The PDK used here is IHP SG13G2 with a modified .lib file: the timing, capacitance and power values were changed, while the .lef, .gds and wire RC files are unchanged. All results below are for the modified .lib, and differ from what the original PDK gives.

$ cat src/rtl/alu_cmd_seq.sv
// rtl/alu_cmd_seq.sv - command FIFO, credit-limited issue and response buffer around a 1-cycle registered ALU
// Define ALU_CMD_ILLEGAL_CHK_EN to flag opcode 3'b111 on rsp_err.
module alu_cmd_seq #(
  parameter int CMD_DEPTH = 4,
  parameter int RSP_DEPTH = 4
) (
  input  logic        clk,
  input  logic        res,
  input  logic        cmd_valid,
  output logic        cmd_ready,
  input  logic [7:0]  cmd_a,
  input  logic [7:0]  cmd_b,
  input  logic [2:0]  cmd_op,
  output logic [7:0]  alu_a,
  output logic [7:0]  alu_b,
  output logic [11:0] alu_oper,
  input  logic [7:0]  alu_sum,
  input  logic        alu_c_out,
  output logic        rsp_valid,
  input  logic        rsp_ready,
  output logic [7:0]  rsp_sum,
  output logic        rsp_c_out,
  output logic        rsp_err
);
  localparam int CAW = $clog2(CMD_DEPTH);
  localparam int RAW = $clog2(RSP_DEPTH);

  logic [18:0]    cmd_mem_q [CMD_DEPTH];
  logic [CAW-1:0] cmd_wr_q, cmd_wr_d, cmd_rd_q, cmd_rd_d;
  logic [CAW:0]   cmd_cnt_q, cmd_cnt_d;

  logic [9:0]     rsp_mem_q [RSP_DEPTH];
  logic [RAW-1:0] rsp_wr_q, rsp_wr_d, rsp_rd_q, rsp_rd_d;
  logic [RAW:0]   rsp_cnt_q, rsp_cnt_d;

  logic           s1_q, s2_q, err1_q, err2_q;
  logic [7:0]     alu_a_q, alu_a_d, alu_b_q, alu_b_d;
  logic [2:0]     alu_op_q, alu_op_d;

  logic           cmd_push, issue, rsp_pop, issue_err;
  logic [18:0]    cmd_head;
  logic [9:0]     rsp_head;
  logic [RAW+1:0] credits_used;

  assign cmd_head  = cmd_mem_q[cmd_rd_q];
  assign rsp_head  = rsp_mem_q[rsp_rd_q];
  assign cmd_ready = (cmd_cnt_q != (CAW+1)'(CMD_DEPTH));
  assign cmd_push  = cmd_valid && cmd_ready;

  // Every issued command owns a response slot until popped, so the buffer can never overflow.
  assign credits_used = (RAW+2)'(s1_q) + (RAW+2)'(s2_q) + (RAW+2)'(rsp_cnt_q);
  assign issue        = (cmd_cnt_q != '0) && (credits_used < (RAW+2)'(RSP_DEPTH));

  assign rsp_valid = (rsp_cnt_q != '0);
  assign rsp_pop   = rsp_valid && rsp_ready;

`ifdef ALU_CMD_ILLEGAL_CHK_EN
  assign issue_err = (cmd_head[2:0] == 3'b111);
`else
  assign issue_err = 1'b0;
`endif

  always_comb begin
    cmd_wr_d  = cmd_wr_q + CAW'(cmd_push);
    cmd_rd_d  = cmd_rd_q + CAW'(issue);
    cmd_cnt_d = cmd_cnt_q + (CAW+1)'(cmd_push) - (CAW+1)'(issue);
    rsp_wr_d  = rsp_wr_q + RAW'(s2_q);
    rsp_rd_d  = rsp_rd_q + RAW'(rsp_pop);
    rsp_cnt_d = rsp_cnt_q + (RAW+1)'(s2_q) - (RAW+1)'(rsp_pop);
    alu_a_d   = alu_a_q;
    alu_b_d   = alu_b_q;
    alu_op_d  = alu_op_q;
    if (issue) begin
      alu_a_d  = cmd_head[18:11];
      alu_b_d  = cmd_head[10:3];
      alu_op_d = cmd_head[2:0];
    end
  end

  always_ff @(posedge clk or negedge res) begin
    if (!res) begin
      cmd_wr_q  <= '0;
      cmd_rd_q  <= '0;
      cmd_cnt_q <= '0;
      rsp_wr_q  <= '0;
      rsp_rd_q  <= '0;
      rsp_cnt_q <= '0;
      s1_q      <= 1'b0;
      s2_q      <= 1'b0;
      err1_q    <= 1'b0;
      err2_q    <= 1'b0;
      alu_a_q   <= '0;
      alu_b_q   <= '0;
      alu_op_q  <= '0;
    end else begin
      cmd_wr_q  <= cmd_wr_d;
      cmd_rd_q  <= cmd_rd_d;
      cmd_cnt_q <= cmd_cnt_d;
      rsp_wr_q  <= rsp_wr_d;
      rsp_rd_q  <= rsp_rd_d;
      rsp_cnt_q <= rsp_cnt_d;
      s1_q      <= issue;
      s2_q      <= s1_q;
      err1_q    <= issue && issue_err;
      err2_q    <= err1_q;
      alu_a_q   <= alu_a_d;
      alu_b_q   <= alu_b_d;
      alu_op_q  <= alu_op_d;
    end
  end

  // Storage arrays need no reset: reads are masked by the counts.
  always_ff @(posedge clk) begin
    if (cmd_push) cmd_mem_q[cmd_wr_q] <= {cmd_a, cmd_b, cmd_op};
    if (s2_q)     rsp_mem_q[rsp_wr_q] <= {alu_sum, alu_c_out, err2_q};
  end

  assign alu_a     = alu_a_q;
  assign alu_b     = alu_b_q;
  assign alu_oper  = {9'b0, alu_op_q};
  assign rsp_sum   = rsp_valid ? rsp_head[9:2] : 8'h00;
  assign rsp_c_out = rsp_valid & rsp_head[1];
  assign rsp_err   = rsp_valid & rsp_head[0];

endmodule

$ cat config.mk
export PLATFORM = ihp-sg13g2
export DESIGN_NAME = alu_cmd_seq
export DESIGN_NICKNAME = d
export VERILOG_FILES = /design/src/rtl/alu_cmd_seq.sv
export SDC_FILE = /design/constraint.sdc
export NUM_CORES = 1
export LEC_CHECK = 0
export BUFFER_PORTS_ARGS = -buffer_cell sg13g2_buf_2
export CORE_MARGIN = 20
export CORE_UTILIZATION = 33
export CTS_CLUSTER_SIZE = 4
export DETAILED_ROUTE_END_ITERATION = 10
export LIB_FILES = /design/modified/sg13g2_stdcell_typ_1p20V_25C.lib
export PLACE_DENSITY_LB_ADDON = 0.2
export SLEW_MARGIN = 0
export SYNTH_ARGS = -nofsm -noshare
export SYNTH_HDL_FRONTEND = slang
export SYNTH_SLANG_ARGS = --single-unit
$ cat constraint.sdc
create_clock -name clk -period 3.5 [get_ports clk]
set_input_delay 0.525 -clock clk [delete_from_list [all_inputs] [get_ports clk]]
set_output_delay 0.525 -clock clk [all_outputs]
set_load 0.02 [all_outputs]
$ cat ihp-sg13g2_excerpts/config.mk
# Some lines of ihp-sg13g2/config.mk
# The design's config.mk overrides what is set with ?=.
export DONT_USE_CELLS += \
sg13g2_lgcp_1 \
sg13g2_sighold \
sg13g2_slgcp_1 \
sg13g2_dfrbp_2
export IO_PLACER_V ?= Metal2
export IO_PLACER_H ?= Metal3
export CORE_MARGIN ?= 17.5
export PLACE_DENSITY ?= 0.65
export MIN_ROUTING_LAYER    ?= Metal2
export MAX_ROUTING_LAYER    ?= Metal5
$ cat ihp-sg13g2_excerpts/tech.lef
# Some lines of ihp-sg13g2/lef/sg13g2_tech.lef
LAYER Metal1
  TYPE ROUTING ;
  DIRECTION HORIZONTAL ;
  PITCH 0.42 ;
  WIDTH 0.16 ;
END Metal1
LAYER Metal2
  TYPE ROUTING ;
  DIRECTION VERTICAL ;
  PITCH 0.48 ;
  WIDTH 0.20 ;
END Metal2
LAYER Metal3
  TYPE ROUTING ;
  DIRECTION HORIZONTAL ;
  PITCH 0.42 ;
  WIDTH 0.20 ;
END Metal3
LAYER Metal4
  TYPE ROUTING ;
  DIRECTION VERTICAL ;
  PITCH 0.48 ;
  WIDTH 0.20 ;
END Metal4
LAYER Metal5
  TYPE ROUTING ;
  DIRECTION HORIZONTAL ;
  PITCH 0.42 ;
  WIDTH 0.20 ;
END Metal5
# Some lines of ihp-sg13g2/lef/sg13g2_stdcell.lef
SITE CoreSite
  CLASS CORE ;
  SIZE 0.48 BY 3.78 ;
END CoreSite
$ cat ihp-sg13g2_excerpts/setRC.tcl
# Some lines of ihp-sg13g2/setRC.tcl
# kohm/um and pF/um, for estimates until the routed wires are extracted.
set_layer_rc -layer Metal2 -resistance 2.53519E-03 -capacitance 1.69121E-04
set_layer_rc -layer Metal3 -resistance 1.54329E-03 -capacitance 1.82832E-04
set_layer_rc -layer Metal4 -resistance 6.31424E-04 -capacitance 1.66454E-04
set_layer_rc -layer Metal5 -resistance 6.84051E-04 -capacitance 8.57431E-05
set_wire_rc -signal -resistance 2.07259E-03 -capacitance 1.73072E-04
set_wire_rc -clock -resistance 2.48603E-03 -capacitance 1.44812E-04
$ cat ihp-sg13g2_excerpts/modified/cells.lib
/* Modified .lib (not the original IHP SG13G2 values) */
/* Excerpt of the modified library that the flow read. It holds, for a selection of cell families,
   the type with the most instances after synthesis. It also covers part of the worst setup path
   after layout. Delay tables are given for some arcs of that path, cut to the rows and columns near
   its slews and loads. Of an arc's conditions, only those that set its delay on the path are kept.
   The other tables are samples, cut to their first index points. Everything else is left out. */
/* /design/modified/sg13g2_stdcell_typ_1p20V_25C.lib (modified) */
library (sg13g2_stdcell_typ_1p20V_25C) {
  delay_model : table_lookup;
  capacitive_load_unit (1,pf);
  leakage_power_unit : "1pW";
  time_unit : "1ns";
  voltage_unit : "1V";
  input_threshold_pct_fall : 50;
  input_threshold_pct_rise : 50;
  nom_voltage : 1.2;
  output_threshold_pct_fall : 50;
  output_threshold_pct_rise : 50;
  slew_lower_threshold_pct_fall : 20;
  slew_lower_threshold_pct_rise : 20;
  slew_upper_threshold_pct_fall : 80;
  slew_upper_threshold_pct_rise : 80;
  power_lut_template (POWER_7x7ds1) {
    variable_1 : input_transition_time;
    variable_2 : total_output_net_capacitance;
  }
  lu_table_template (TIMING_DELAY_7x7ds1) {
    variable_1 : input_net_transition;
    variable_2 : total_output_net_capacitance;
  }
  power_lut_template (passive_POWER_7x1ds1) {
    variable_1 : input_transition_time;
  }
  cell (sg13g2_a21oi_1) {
    area : 9.072;
    cell_leakage_power : 152.254;
    pin (Y) {
      direction : "output";
      function : "!((A1*A2)+B1)";
      timing () {
        related_pin : "A1";
        timing_sense : negative_unate;
        timing_type : combinational;
        cell_rise (TIMING_DELAY_7x7ds1) {
          index_1 ("0.0186, 0.0966");
          index_2 ("0.001, 0.0234, 0.039");
          values ( \
            "0.0469102, 0.178703, 0.268736", \
            "0.0726478, 0.211162, 0.301619" \
          );
        }
      }
    }
    pin (A1) {
      direction : "input";
      capacitance : 0.00334545;
    }
    pin (A2) {
      direction : "input";
      capacitance : 0.00338493;
    }
    pin (B1) {
      direction : "input";
      capacitance : 0.0031949;
    }
  }
  cell (sg13g2_and2_1) {
    area : 9.072;
    cell_leakage_power : 187.15;
    pin (X) {
      direction : "output";
      function : "(A*B)";
      timing () {
        related_pin : "B";
        timing_sense : positive_unate;
        timing_type : combinational;
        cell_fall (TIMING_DELAY_7x7ds1) {
          index_1 ("0.0186, 0.0966");
          index_2 ("0.001, 0.0234");
          values ( \
            "0.0755771, 0.145097", \
            "0.11976, 0.190671" \
          );
        }
      }
    }
    pin (A) {
      direction : "input";
      capacitance : 0.00300022;
    }
    pin (B) {
      direction : "input";
      capacitance : 0.00299262;
    }
  }
  cell (sg13g2_buf_1) {
    area : 7.2576;
    cell_leakage_power : 166.579;
    pin (X) {
      direction : "output";
      function : "A";
      timing () {
        related_pin : "A";
        timing_sense : positive_unate;
        timing_type : combinational;
        cell_rise (TIMING_DELAY_7x7ds1) {
          index_1 ("0.174, 0.3294");
          index_2 ("0.0648, 0.108");
          values ( \
            "0.314907, 0.447097", \
            "0.349577, 0.481612" \
          );
        }
      }
      internal_power () {
        related_pin : "A";
        rise_power (POWER_7x7ds1) {
          index_1 ("0.0186, 0.0966");
          index_2 ("0.001, 0.0234");
          values ( \
            "0.00845734, 0.00906414", \
            "0.00805571, 0.00855308" \
          );
        }
      }
    }
    pin (A) {
      direction : "input";
      capacitance : 0.0026708;
    }
  }
  cell (sg13g2_dfrbpq_1) {
    area : 48.9888;
    cell_leakage_power : 607.514;
    pin (Q) {
      direction : "output";
      function : "IQ";
      timing () {
        related_pin : "CLK";
        timing_sense : non_unate;
        timing_type : rising_edge;
        cell_rise (TIMING_DELAY_7x7ds1) {
          index_1 ("0.0186, 0.0966");
          index_2 ("0.0648, 0.108");
          values ( \
            "0.2997, 0.406093", \
            "0.333435, 0.439898" \
          );
        }
      }
    }
    pin (CLK) {
      direction : "input";
      capacitance : 0.0025758;
      internal_power () {
        rise_power (passive_POWER_7x1ds1) {
          index_1 ("0.0186, 0.0966, 0.174");
          values ( \
            "0.0159074, 0.0153511, 0.0153891" \
          );
        }
      }
    }
    pin (D) {
      direction : "input";
      capacitance : 0.00132025;
    }
    pin (RESET_B) {
      direction : "input";
      capacitance : 0.00473059;
    }
    ff (IQ,IQN) {
      clear : "RESET_B'";
      clocked_on : "CLK";
      next_state : "D";
    }
  }
  cell (sg13g2_inv_1) {
    area : 5.4432;
    cell_leakage_power : 58.593;
    pin (Y) {
      direction : "output";
      function : "!(A)";
      timing () {
        related_pin : "A";
        timing_sense : negative_unate;
        timing_type : combinational;
        cell_rise (TIMING_DELAY_7x7ds1) {
          index_1 ("0.0186, 0.0966");
          index_2 ("0.001, 0.0234, 0.039");
          values ( \
            "0.0255002, 0.105272, 0.15889", \
            "0.0493934, 0.15795, 0.213704" \
          );
        }
      }
    }
    pin (A) {
      direction : "input";
      capacitance : 0.0026954;
    }
  }
  cell (sg13g2_mux2_1) {
    area : 18.144;
    cell_leakage_power : 302.997;
    pin (X) {
      direction : "output";
      function : "(!S*A0)+(S*A1)";
      internal_power () {
        related_pin : "S";
        rise_power (POWER_7x7ds1) {
          index_1 ("0.0186, 0.0966");
          index_2 ("0.001, 0.0234, 0.039");
          values ( \
            "0.0123444, 0.012862, 0.0128994", \
            "0.0122202, 0.0127116, 0.012791" \
          );
        }
      }
    }
    pin (A0) {
      direction : "input";
      capacitance : 0.00330885;
    }
    pin (A1) {
      direction : "input";
      capacitance : 0.00343269;
    }
    pin (S) {
      direction : "input";
      capacitance : 0.00600987;
    }
  }
  cell (sg13g2_mux4_1) {
    area : 38.1024;
    pin (X) {
      direction : "output";
      function : "(A0*(!S0*!S1))+(A1*(S0*!S1))+(A2*(!S0*S1))+(A3*(S0*S1))";
      timing () {
        related_pin : "S0";
        timing_sense : negative_unate;
        timing_type : combinational;
        when : "(A2 * !A3 * S1)";
        cell_fall (TIMING_DELAY_7x7ds1) {
          index_1 ("0.174, 0.3294");
          index_2 ("0.001, 0.0234, 0.039");
          values ( \
            "0.322009, 0.422096, 0.471567", \
            "0.368092, 0.467941, 0.517211" \
          );
        }
      }
    }
    pin (A0) {
      direction : "input";
      capacitance : 0.00331106;
    }
    pin (A1) {
      direction : "input";
      capacitance : 0.00328409;
    }
    pin (A2) {
      direction : "input";
      capacitance : 0.00330945;
    }
    pin (A3) {
      direction : "input";
      capacitance : 0.00338294;
    }
    pin (S0) {
      direction : "input";
      capacitance : 0.00981605;
    }
    pin (S1) {
      direction : "input";
      capacitance : 0.00597148;
    }
  }
  cell (sg13g2_nand2_1) {
    area : 7.2576;
    cell_leakage_power : 63.3716;
    pin (Y) {
      direction : "output";
      function : "!(A*B)";
      timing () {
        related_pin : "A";
        timing_sense : negative_unate;
        timing_type : combinational;
        cell_rise (TIMING_DELAY_7x7ds1) {
          index_1 ("0.0186, 0.0966, 0.174");
          index_2 ("0.001, 0.0234, 0.039");
          values ( \
            "0.0181744, 0.0694882, 0.104077", \
            "0.0349645, 0.10361, 0.139433", \
            "0.0433434, 0.130646, 0.170747" \
          );
        }
      }
    }
    pin (A) {
      direction : "input";
      capacitance : 0.00317452;
    }
    pin (B) {
      direction : "input";
      capacitance : 0.00327593;
    }
  }
  cell (sg13g2_nor3_1) {
    area : 9.072;
    cell_leakage_power : 92.2316;
    pin (Y) {
      direction : "output";
      function : "!(A+B+C)";
      timing () {
        related_pin : "A";
        timing_sense : negative_unate;
        timing_type : combinational;
        cell_rise (TIMING_DELAY_7x7ds1) {
          index_1 ("0.0186, 0.0966");
          index_2 ("0.001, 0.0234, 0.039");
          values ( \
            "0.0675546, 0.24253, 0.362685", \
            "0.0900592, 0.266626, 0.387158" \
          );
        }
      }
    }
    pin (A) {
      direction : "input";
      capacitance : 0.00304109;
    }
    pin (B) {
      direction : "input";
      capacitance : 0.00305248;
    }
    pin (C) {
      direction : "input";
      capacitance : 0.00292775;
    }
  }
  cell (sg13g2_o21ai_1) {
    area : 9.072;
    cell_leakage_power : 136.771;
    pin (Y) {
      direction : "output";
      function : "!((A1+A2)*B1)";
      timing () {
        related_pin : "A1";
        timing_sense : negative_unate;
        timing_type : combinational;
        cell_rise (TIMING_DELAY_7x7ds1) {
          index_1 ("0.0186, 0.0966, 0.174");
          index_2 ("0.001, 0.0234");
          values ( \
            "0.0487943, 0.163248", \
            "0.0696043, 0.186903", \
            "0.0831353, 0.207148" \
          );
        }
      }
    }
    pin (A1) {
      direction : "input";
      capacitance : 0.00320297;
    }
    pin (A2) {
      direction : "input";
      capacitance : 0.00317357;
    }
    pin (B1) {
      direction : "input";
      capacitance : 0.00304915;
    }
  }
  cell (sg13g2_or2_1) {
    area : 9.072;
    cell_leakage_power : 145.917;
    pin (X) {
      direction : "output";
      function : "(A+B)";
      timing () {
        related_pin : "A";
        timing_sense : positive_unate;
        timing_type : combinational;
        cell_rise (TIMING_DELAY_7x7ds1) {
          index_1 ("0.0186, 0.0966, 0.174");
          index_2 ("0.001, 0.0234");
          values ( \
            "0.055803, 0.121118", \
            "0.0925951, 0.158428", \
            "0.116322, 0.183015" \
          );
        }
      }
    }
    pin (A) {
      direction : "input";
      capacitance : 0.00241938;
    }
    pin (B) {
      direction : "input";
      capacitance : 0.00225118;
    }
  }
  cell (sg13g2_tiehi) {
    area : 7.2576;
    cell_leakage_power : 49.9368;
    pin (L_HI) {
      direction : "output";
      function : "1";
    }
  }
  cell (sg13g2_xnor2_1) {
    area : 14.5152;
    cell_leakage_power : 255.145;
    pin (Y) {
      direction : "output";
      function : "!(A^B)";
      timing () {
        related_pin : "A";
        timing_sense : non_unate;
        timing_type : combinational;
        cell_rise (TIMING_DELAY_7x7ds1) {
          index_1 ("0.0186, 0.0966, 0.174");
          index_2 ("0.001, 0.0234, 0.039");
          values ( \
            "0.0707149, 0.24234, 0.359251", \
            "0.106519, 0.284158, 0.401543", \
            "0.128761, 0.320277, 0.438676" \
          );
        }
      }
    }
    pin (A) {
      direction : "input";
      capacitance : 0.00505961;
    }
    pin (B) {
      direction : "input";
      capacitance : 0.00457948;
    }
  }
}
The following results are with the modified .lib, not the original.
Yosys cells after proc, flatten, opt, wreduce, memory -nomap -nowiden
Memories as Yosys holds them, arrays and structs flattened. A register that Yosys moved wholly into a read port is not among the register bits.
Index checks and enable logic that the tools add are counted.
{"block": "totals", "regBits": 16, "memories": 2, "elab_cells": 35, "ram_bits": 112, "out_inout_bits": 40, "inputBits": 32}
{"block": "op_classes", "n_addsub": 10, "bitwise": 2, "n_lt_le_gt_ge": 1, "mux": 5, "n_eq_ne": 1, "n_reduce_logical": 6}
{"name": "cmd_mem_q", "depth": 4, "width": 19, "rd": 1, "rd_ports_with_merged_regs": 1, "write_ports": 1, "line_no": "28", "source": "logic [18:0] cmd_mem_q [CMD_DEPTH];"}
{"name": "rsp_mem_q", "depth": 4, "width": 9, "rd": 1, "rd_ports_with_merged_regs": 0, "write_ports": 1, "line_no": "32", "source": "logic [9:0] rsp_mem_q [RSP_DEPTH];"}
{"cell": "$add A2 B1 Y2", "n": 4}
{"cell": "$mux W8", "n": 1}
{"cell": "$add A3 B1 Y3", "n": 2}
{"cell": "$reduce_bool A3 Y1", "n": 2}
{"cell": "$sub A3 B1 Y3", "n": 2}
{"cell": "$add A2 B3 Y4", "n": 1}
{"cell": "$lt A4 B3 Y1 const B", "n": 1}
{"cell": "$mux W1", "n": 4}
{"cell": "$logic_and A1 B1 Y1", "n": 3}
{"cell": "$ne A3 B3 Y1 const B", "n": 1}
{"cell": "$add A1 B1 Y2", "n": 1}
{"cell": "$and A1 B1 Y1", "n": 1}
{"cell": "$and A1 B1 Y1 const B", "n": 1}
{"cell": "$logic_not A1 Y1", "n": 1}

Longest topological paths before layout
{"block": "logic_depth", "ltp_word": 5, "mapped_depth": 7, "depth_no_buf": 4}

Worst setup path after synthesis
OpenSTA, ideal clock, no wires.
{"block": "synth_path", "path_type": "reg2out", "startpoint": "register rsp_rd_q[0]", "endpoint": "output port rsp_sum[0]", "stages_incl_launch_ff": 4, "t_required_ps": 2975, "setup_slack_ps": 2057, "t_arrival_ps": 918, "n_path_buf": 1, "path_cell_list": "dfrbpq_1 buf_2 mux4_1 and2_1"}
{"block": "synth_via", "elab_chain_cells": 2}
{"element": "start: declaration", "line_no": "33", "source": "logic [RAW-1:0] rsp_wr_q, rsp_wr_d, rsp_rd_q, rsp_rd_d;"}
{"element": "start signal: assignment", "line_no": "100", "source": "rsp_rd_q <= rsp_rd_d;"}
{"element": "$mem_v2 Z4 W9"}
{"element": "$mux W8", "line_no": "121", "source": "assign rsp_sum = rsp_valid ? rsp_head[9:2] : 8'h00;"}
{"element": "end: declaration", "line_no": "21", "source": "output logic [7:0] rsp_sum,"}
Every way passes these cells.

Worst setup path after layout
{"block": "layout_path", "startpoint": "register rsp_rd_q[0]", "endpoint": "output port rsp_sum[7]"}
The elaborated chain is that of the path after synthesis.

Cells and area after synthesis, for the excerpt's cell types
{"lib_cell": "dfrbpq_1", "n": 147, "area_um2": 7201.4}
{"lib_cell": "mux2_1", "n": 130, "area_um2": 2358.7}
{"lib_cell": "mux4_1", "n": 28, "area_um2": 1066.9}
{"lib_cell": "buf_1", "n": 19, "area_um2": 137.9}
{"lib_cell": "and2_1", "n": 11, "area_um2": 99.8}
{"lib_cell": "xnor2_1", "n": 7, "area_um2": 101.6}
{"lib_cell": "nand2_1", "n": 7, "area_um2": 50.8}
{"lib_cell": "a21oi_1", "n": 6, "area_um2": 54.4}
{"lib_cell": "nor3_1", "n": 6, "area_um2": 54.4}
{"lib_cell": "o21ai_1", "n": 5, "area_um2": 45.4}
{"lib_cell": "inv_1", "n": 5, "area_um2": 27.2}
{"lib_cell": "or2_1", "n": 4, "area_um2": 36.3}
{"lib_cell": "tiehi", "n": 1, "area_um2": 7.3}
{"lib_cell": "types not in the excerpt (21)", "n": 58, "area_um2": 827.4}
{"lib_cell": "total", "n": 434, "area_um2": 12069.4}

Slew, load and delay along the final worst setup path
Loads are pin plus wire capacitance. Wire resistance can move a delay away from a plain table lookup.
{"block": "layout_path_start", "path_type": "reg2out", "launch_clock_arrival_ns": 0.4345}
{"lib_cell": "dfrbpq_1", "arc": "CLK to Q", "edge_in_out": "rise to rise", "input_wire_delay_ns": 0.0000, "in_slew_ns": 0.0271, "fanout": 7, "load_cap_pF": 0.0753, "cell_delay_ns": 0.3284}
{"lib_cell": "buf_1", "arc": "A to X", "edge_in_out": "rise to rise", "input_wire_delay_ns": 0.0010, "in_slew_ns": 0.2742, "fanout": 5, "load_cap_pF": 0.0704, "cell_delay_ns": 0.3538}
{"lib_cell": "mux4_1", "arc": "S0 to X", "edge_in_out": "rise to fall", "input_wire_delay_ns": 0.0012, "in_slew_ns": 0.3195, "fanout": 1, "load_cap_pF": 0.0057, "cell_delay_ns": 0.3860}
{"lib_cell": "and2_1", "arc": "B to X", "edge_in_out": "fall to fall", "input_wire_delay_ns": 0.0001, "in_slew_ns": 0.0628, "fanout": 1, "load_cap_pF": 0.0047, "cell_delay_ns": 0.1122}
{"lib_cell": "buf_2", "arc": "A to X", "edge_in_out": "fall to fall", "input_wire_delay_ns": 0.0000, "in_slew_ns": 0.0324, "fanout": 1, "load_cap_pF": 0.0238, "cell_delay_ns": 0.1078}
{"block": "layout_path_end", "t_arrival_ns": 1.7253, "t_required_ns": 2.9750, "setup_slack_ns": 1.2497}

The following results are with the modified .lib, not the original.
==> results.yml <==
logic_synthesis:
  synth_cells: 434
  avgSynthCellArea_um2: 27.81
  syn_area_um2: 12070
  ys_ff_latch: 147
  synth_flop_cell: "dfrbpq_1"
  ys_seq_area_share_pct: 59.67
  yosys_warnings: 1
  ys_types: 34
run:
  drv_cap: 0
die:
  core_area_um2: 35380
  fp.dieH_um: 231.2
  initial_utilization_pct: 34.11
  row_count: 49
  die_area_um2: 53470
  num_tap_cells: 0
  io_pins: 72
  die_w_um: 231.2
routing:
  wl_metal2_mm: 11.13
  routed.top_layer: "Metal4"
  drtAntennaViolNets: 0
  via_per_inst: 5.666
  wirelength_mm: 20.25
  via_count: 3779
  dr_wl_metal3_mm: 9.053
  wl_metal4_um: 66
  drcViolationCount: 0
  drt-wirelength-per-cell_um: 30.36
  dr.first_iter.drc_count: 172
  drt_pass1_iterations: 4
place:
  gp_congestion: 0.5359
  portBuffers: 61
  dp_cells: 605
  dp_slack_ps: 1490
  placed_area_um2: 13170
  hpwl_mm: 14.64
clock_tree:
  ctsHoldBuffers: 0
  cts_root_buf: "buf_8"
  cts_max_level: 5
  cts_sinks: 147
  cts-resized-gates: 0
  clk_latency_ps: 440
  cts.path.max_buffers: 3
  clk_pin_slew_ps: 30
  cts_setup_buffers: 0
  cts_tree: "done"
  numCtsBuffers: 49
timing:
  setup_ws_ps: 1250
  finalHoldViolCount: 0
  fin_crit_ps: 2250
  setup_tns_ps: 0
  relSlewSlack_pct: 76.56
  slew_violations: 0
  setup_viol: 0
  fin_skew_ps: 5.558
  period_share_pct: 64.30
  rsz0062_at_grt: "false"
  drv_fanout: 1
  max_freq_mhz: 444.4
  worst_slew_pin_slew_ps: 587.7
layout:
  fin_cells: 667
  final_area_um2: 14750
  multi_input_area_um2: 4278
  regArea_um2: 7201
  final_cell_mix: "dfrbpq_1 (147), mux2_1 (130), tiehi (112)"
  syn_to_final_growth_pct: 22.19
  final_common_cell: "dfrbpq_1"
  antenna_cells: 0
  layout-drive-gt1-share_pct: 17.99
  fin_nets: 688
  final.fill_count: 2052
global_route:
  antenna_found_initial: 0
  grt_pass1_vias: 4252
  grt_max_degree: 17
  grt_usage_pct: 5.130
  grt_overflow: 0
  grt_pass1_wl_mm: 31.24
setup_path:
  worstSetupEndpointType: "output port"
  r2r_slack_ps: 1550
  path_class: "flop to output port"
  worstPathRequired_ps: 2970
  critPathArrivalTime_ps: 1730
  crit_path_start_kind: "flop"
  path_cells: "buf_1 > mux4_1 > and2_1 > buf_2"
  cp_top_family: "buffers and inverters"
  path_buf_inv: 2
  worstPathMaxFanout: 7
  cp_slowest_cell: "mux4_1"
  cpPeakStageDelay_ps: 390
power:
  ir_worst_vdd_mv: 6.904
  p_leak_nw: 1287
  pwr_density_cell_nw_per_um2: 723.5
status:
  status: "finished with violations"
  failed_checks: "max-fanout violations"
min_path:
  hold_class: "flop to flop"
sequential cells by signal, summed over array words and instances (netlist names), 3 cells and up:
register   cells
cmd_mem_q     76
rsp_mem_q     36
alu_a          8
alu_b          8
alu_op_q       3
cmd_cnt_q      3
rsp_cnt_q      3
power breakdown:
part,internal [W],switching [W],total [W]
clock,0.00203,0.000618,0.00265
sequential,0.00500,0.000367,0.00537
combinational,0.00179,0.000867,0.00266
total,0.00882,0.00185,0.0107
area by class of cell:
cell class / count / area share (%)
clock buffer: 49 / 10.20
clock inverter: 13 / 0.4798
inverter: 5 / 0.1845
multi-input combinational: 239 / 29.01
sequential: 147 / 48.83
tie: 122 / 6.004
timing repair buffer: 92 / 5.290
Yosys cell counts (2+ instances only):
library cell	number	area share, %
buf_1	19	1.1
mux4_1	28	8.8
and2_1	11	0.83
nand3b_1	2	0.21
and2_2	2	0.18
nand4_1	2	0.18
buf_2	8	0.60
dfrbpq_1	147	60
nand2_1	7	0.42
mux2_1	130	20
xnor2_1	7	0.84
a21oi_1	6	0.45
inv_1	5	0.23
xor2_1	3	0.36
or2_1	4	0.30
and3_1	2	0.21
buf_8	8	1.6
o21ai_1	5	0.38
nor2_1	3	0.18
a221oi_1	2	0.24
nor2b_1	2	0.15
buf_16	2	0.75
nor3_1	6	0.45
nand3_1	5	0.38
nand2b_1	4	0.30
buf_4	4	0.48
mux2_2	3	0.50
logic make-up (layout without fill, tap and decap cells):
logic type / count (synthesis) / in the layout / synth area share, %
DFF: 147 / 147 / 59.67
and+or+nand+nor: 54 / 54 / 4.194
muxes: 161 / 161 / 28.88
AOI/OAI and AO/OA: 14 / 14 / 1.173
buffers and inverters: 46 / 159 / 4.765
other: 2 / 122 / 0.1203
xor gates and xnor gates: 10 / 10 / 1.203
metrics by stage:
step / power [W] / util, % / hold WS [ps]
floorplan: 0.007640 / - / 195.8
global route: 0.01105 / 41.68 / 228.9
finish: 0.01067 / 41.68 / 223.4
global placement: 0.008060 / 37.23 / 201.0
detailed placement: 0.008083 / 37.23 / 211.3
CTS: 0.01076 / 41.68 / 218.1
metal layers:
metal,vias to the layer above,GRT usage [%]
Metal1,2042,-
Metal2,1714,12.38
Metal3,23,8.529
Metal4,0,0
Metal5,-,0
worst paths after layout:
kind / startpoint / depth (start not counted) / to
hold reg to reg: s1_q / 0 / s2_q
max in group asynchronous: res / 4 / rsp_rd_q[1]
min in group asynchronous: res / 1 / alu_b[0]
hold / removal: s1_q / 0 / s2_q
setup / recovery: rsp_rd_q[0] / 4 / rsp_sum[7]
setup reg to reg: rsp_cnt_q[0] / 6 / alu_a[7]
worst reg2reg max path, stage by stage, from the launching register on:
cell,delay [ps]
dfrbpq_1,210
and2_2,150
a221oi_1,440
nand2_2,290
buf_2,250
buf_1,270
mux2_2,250
Note: power is estimated with default switching activity, not from simulation.
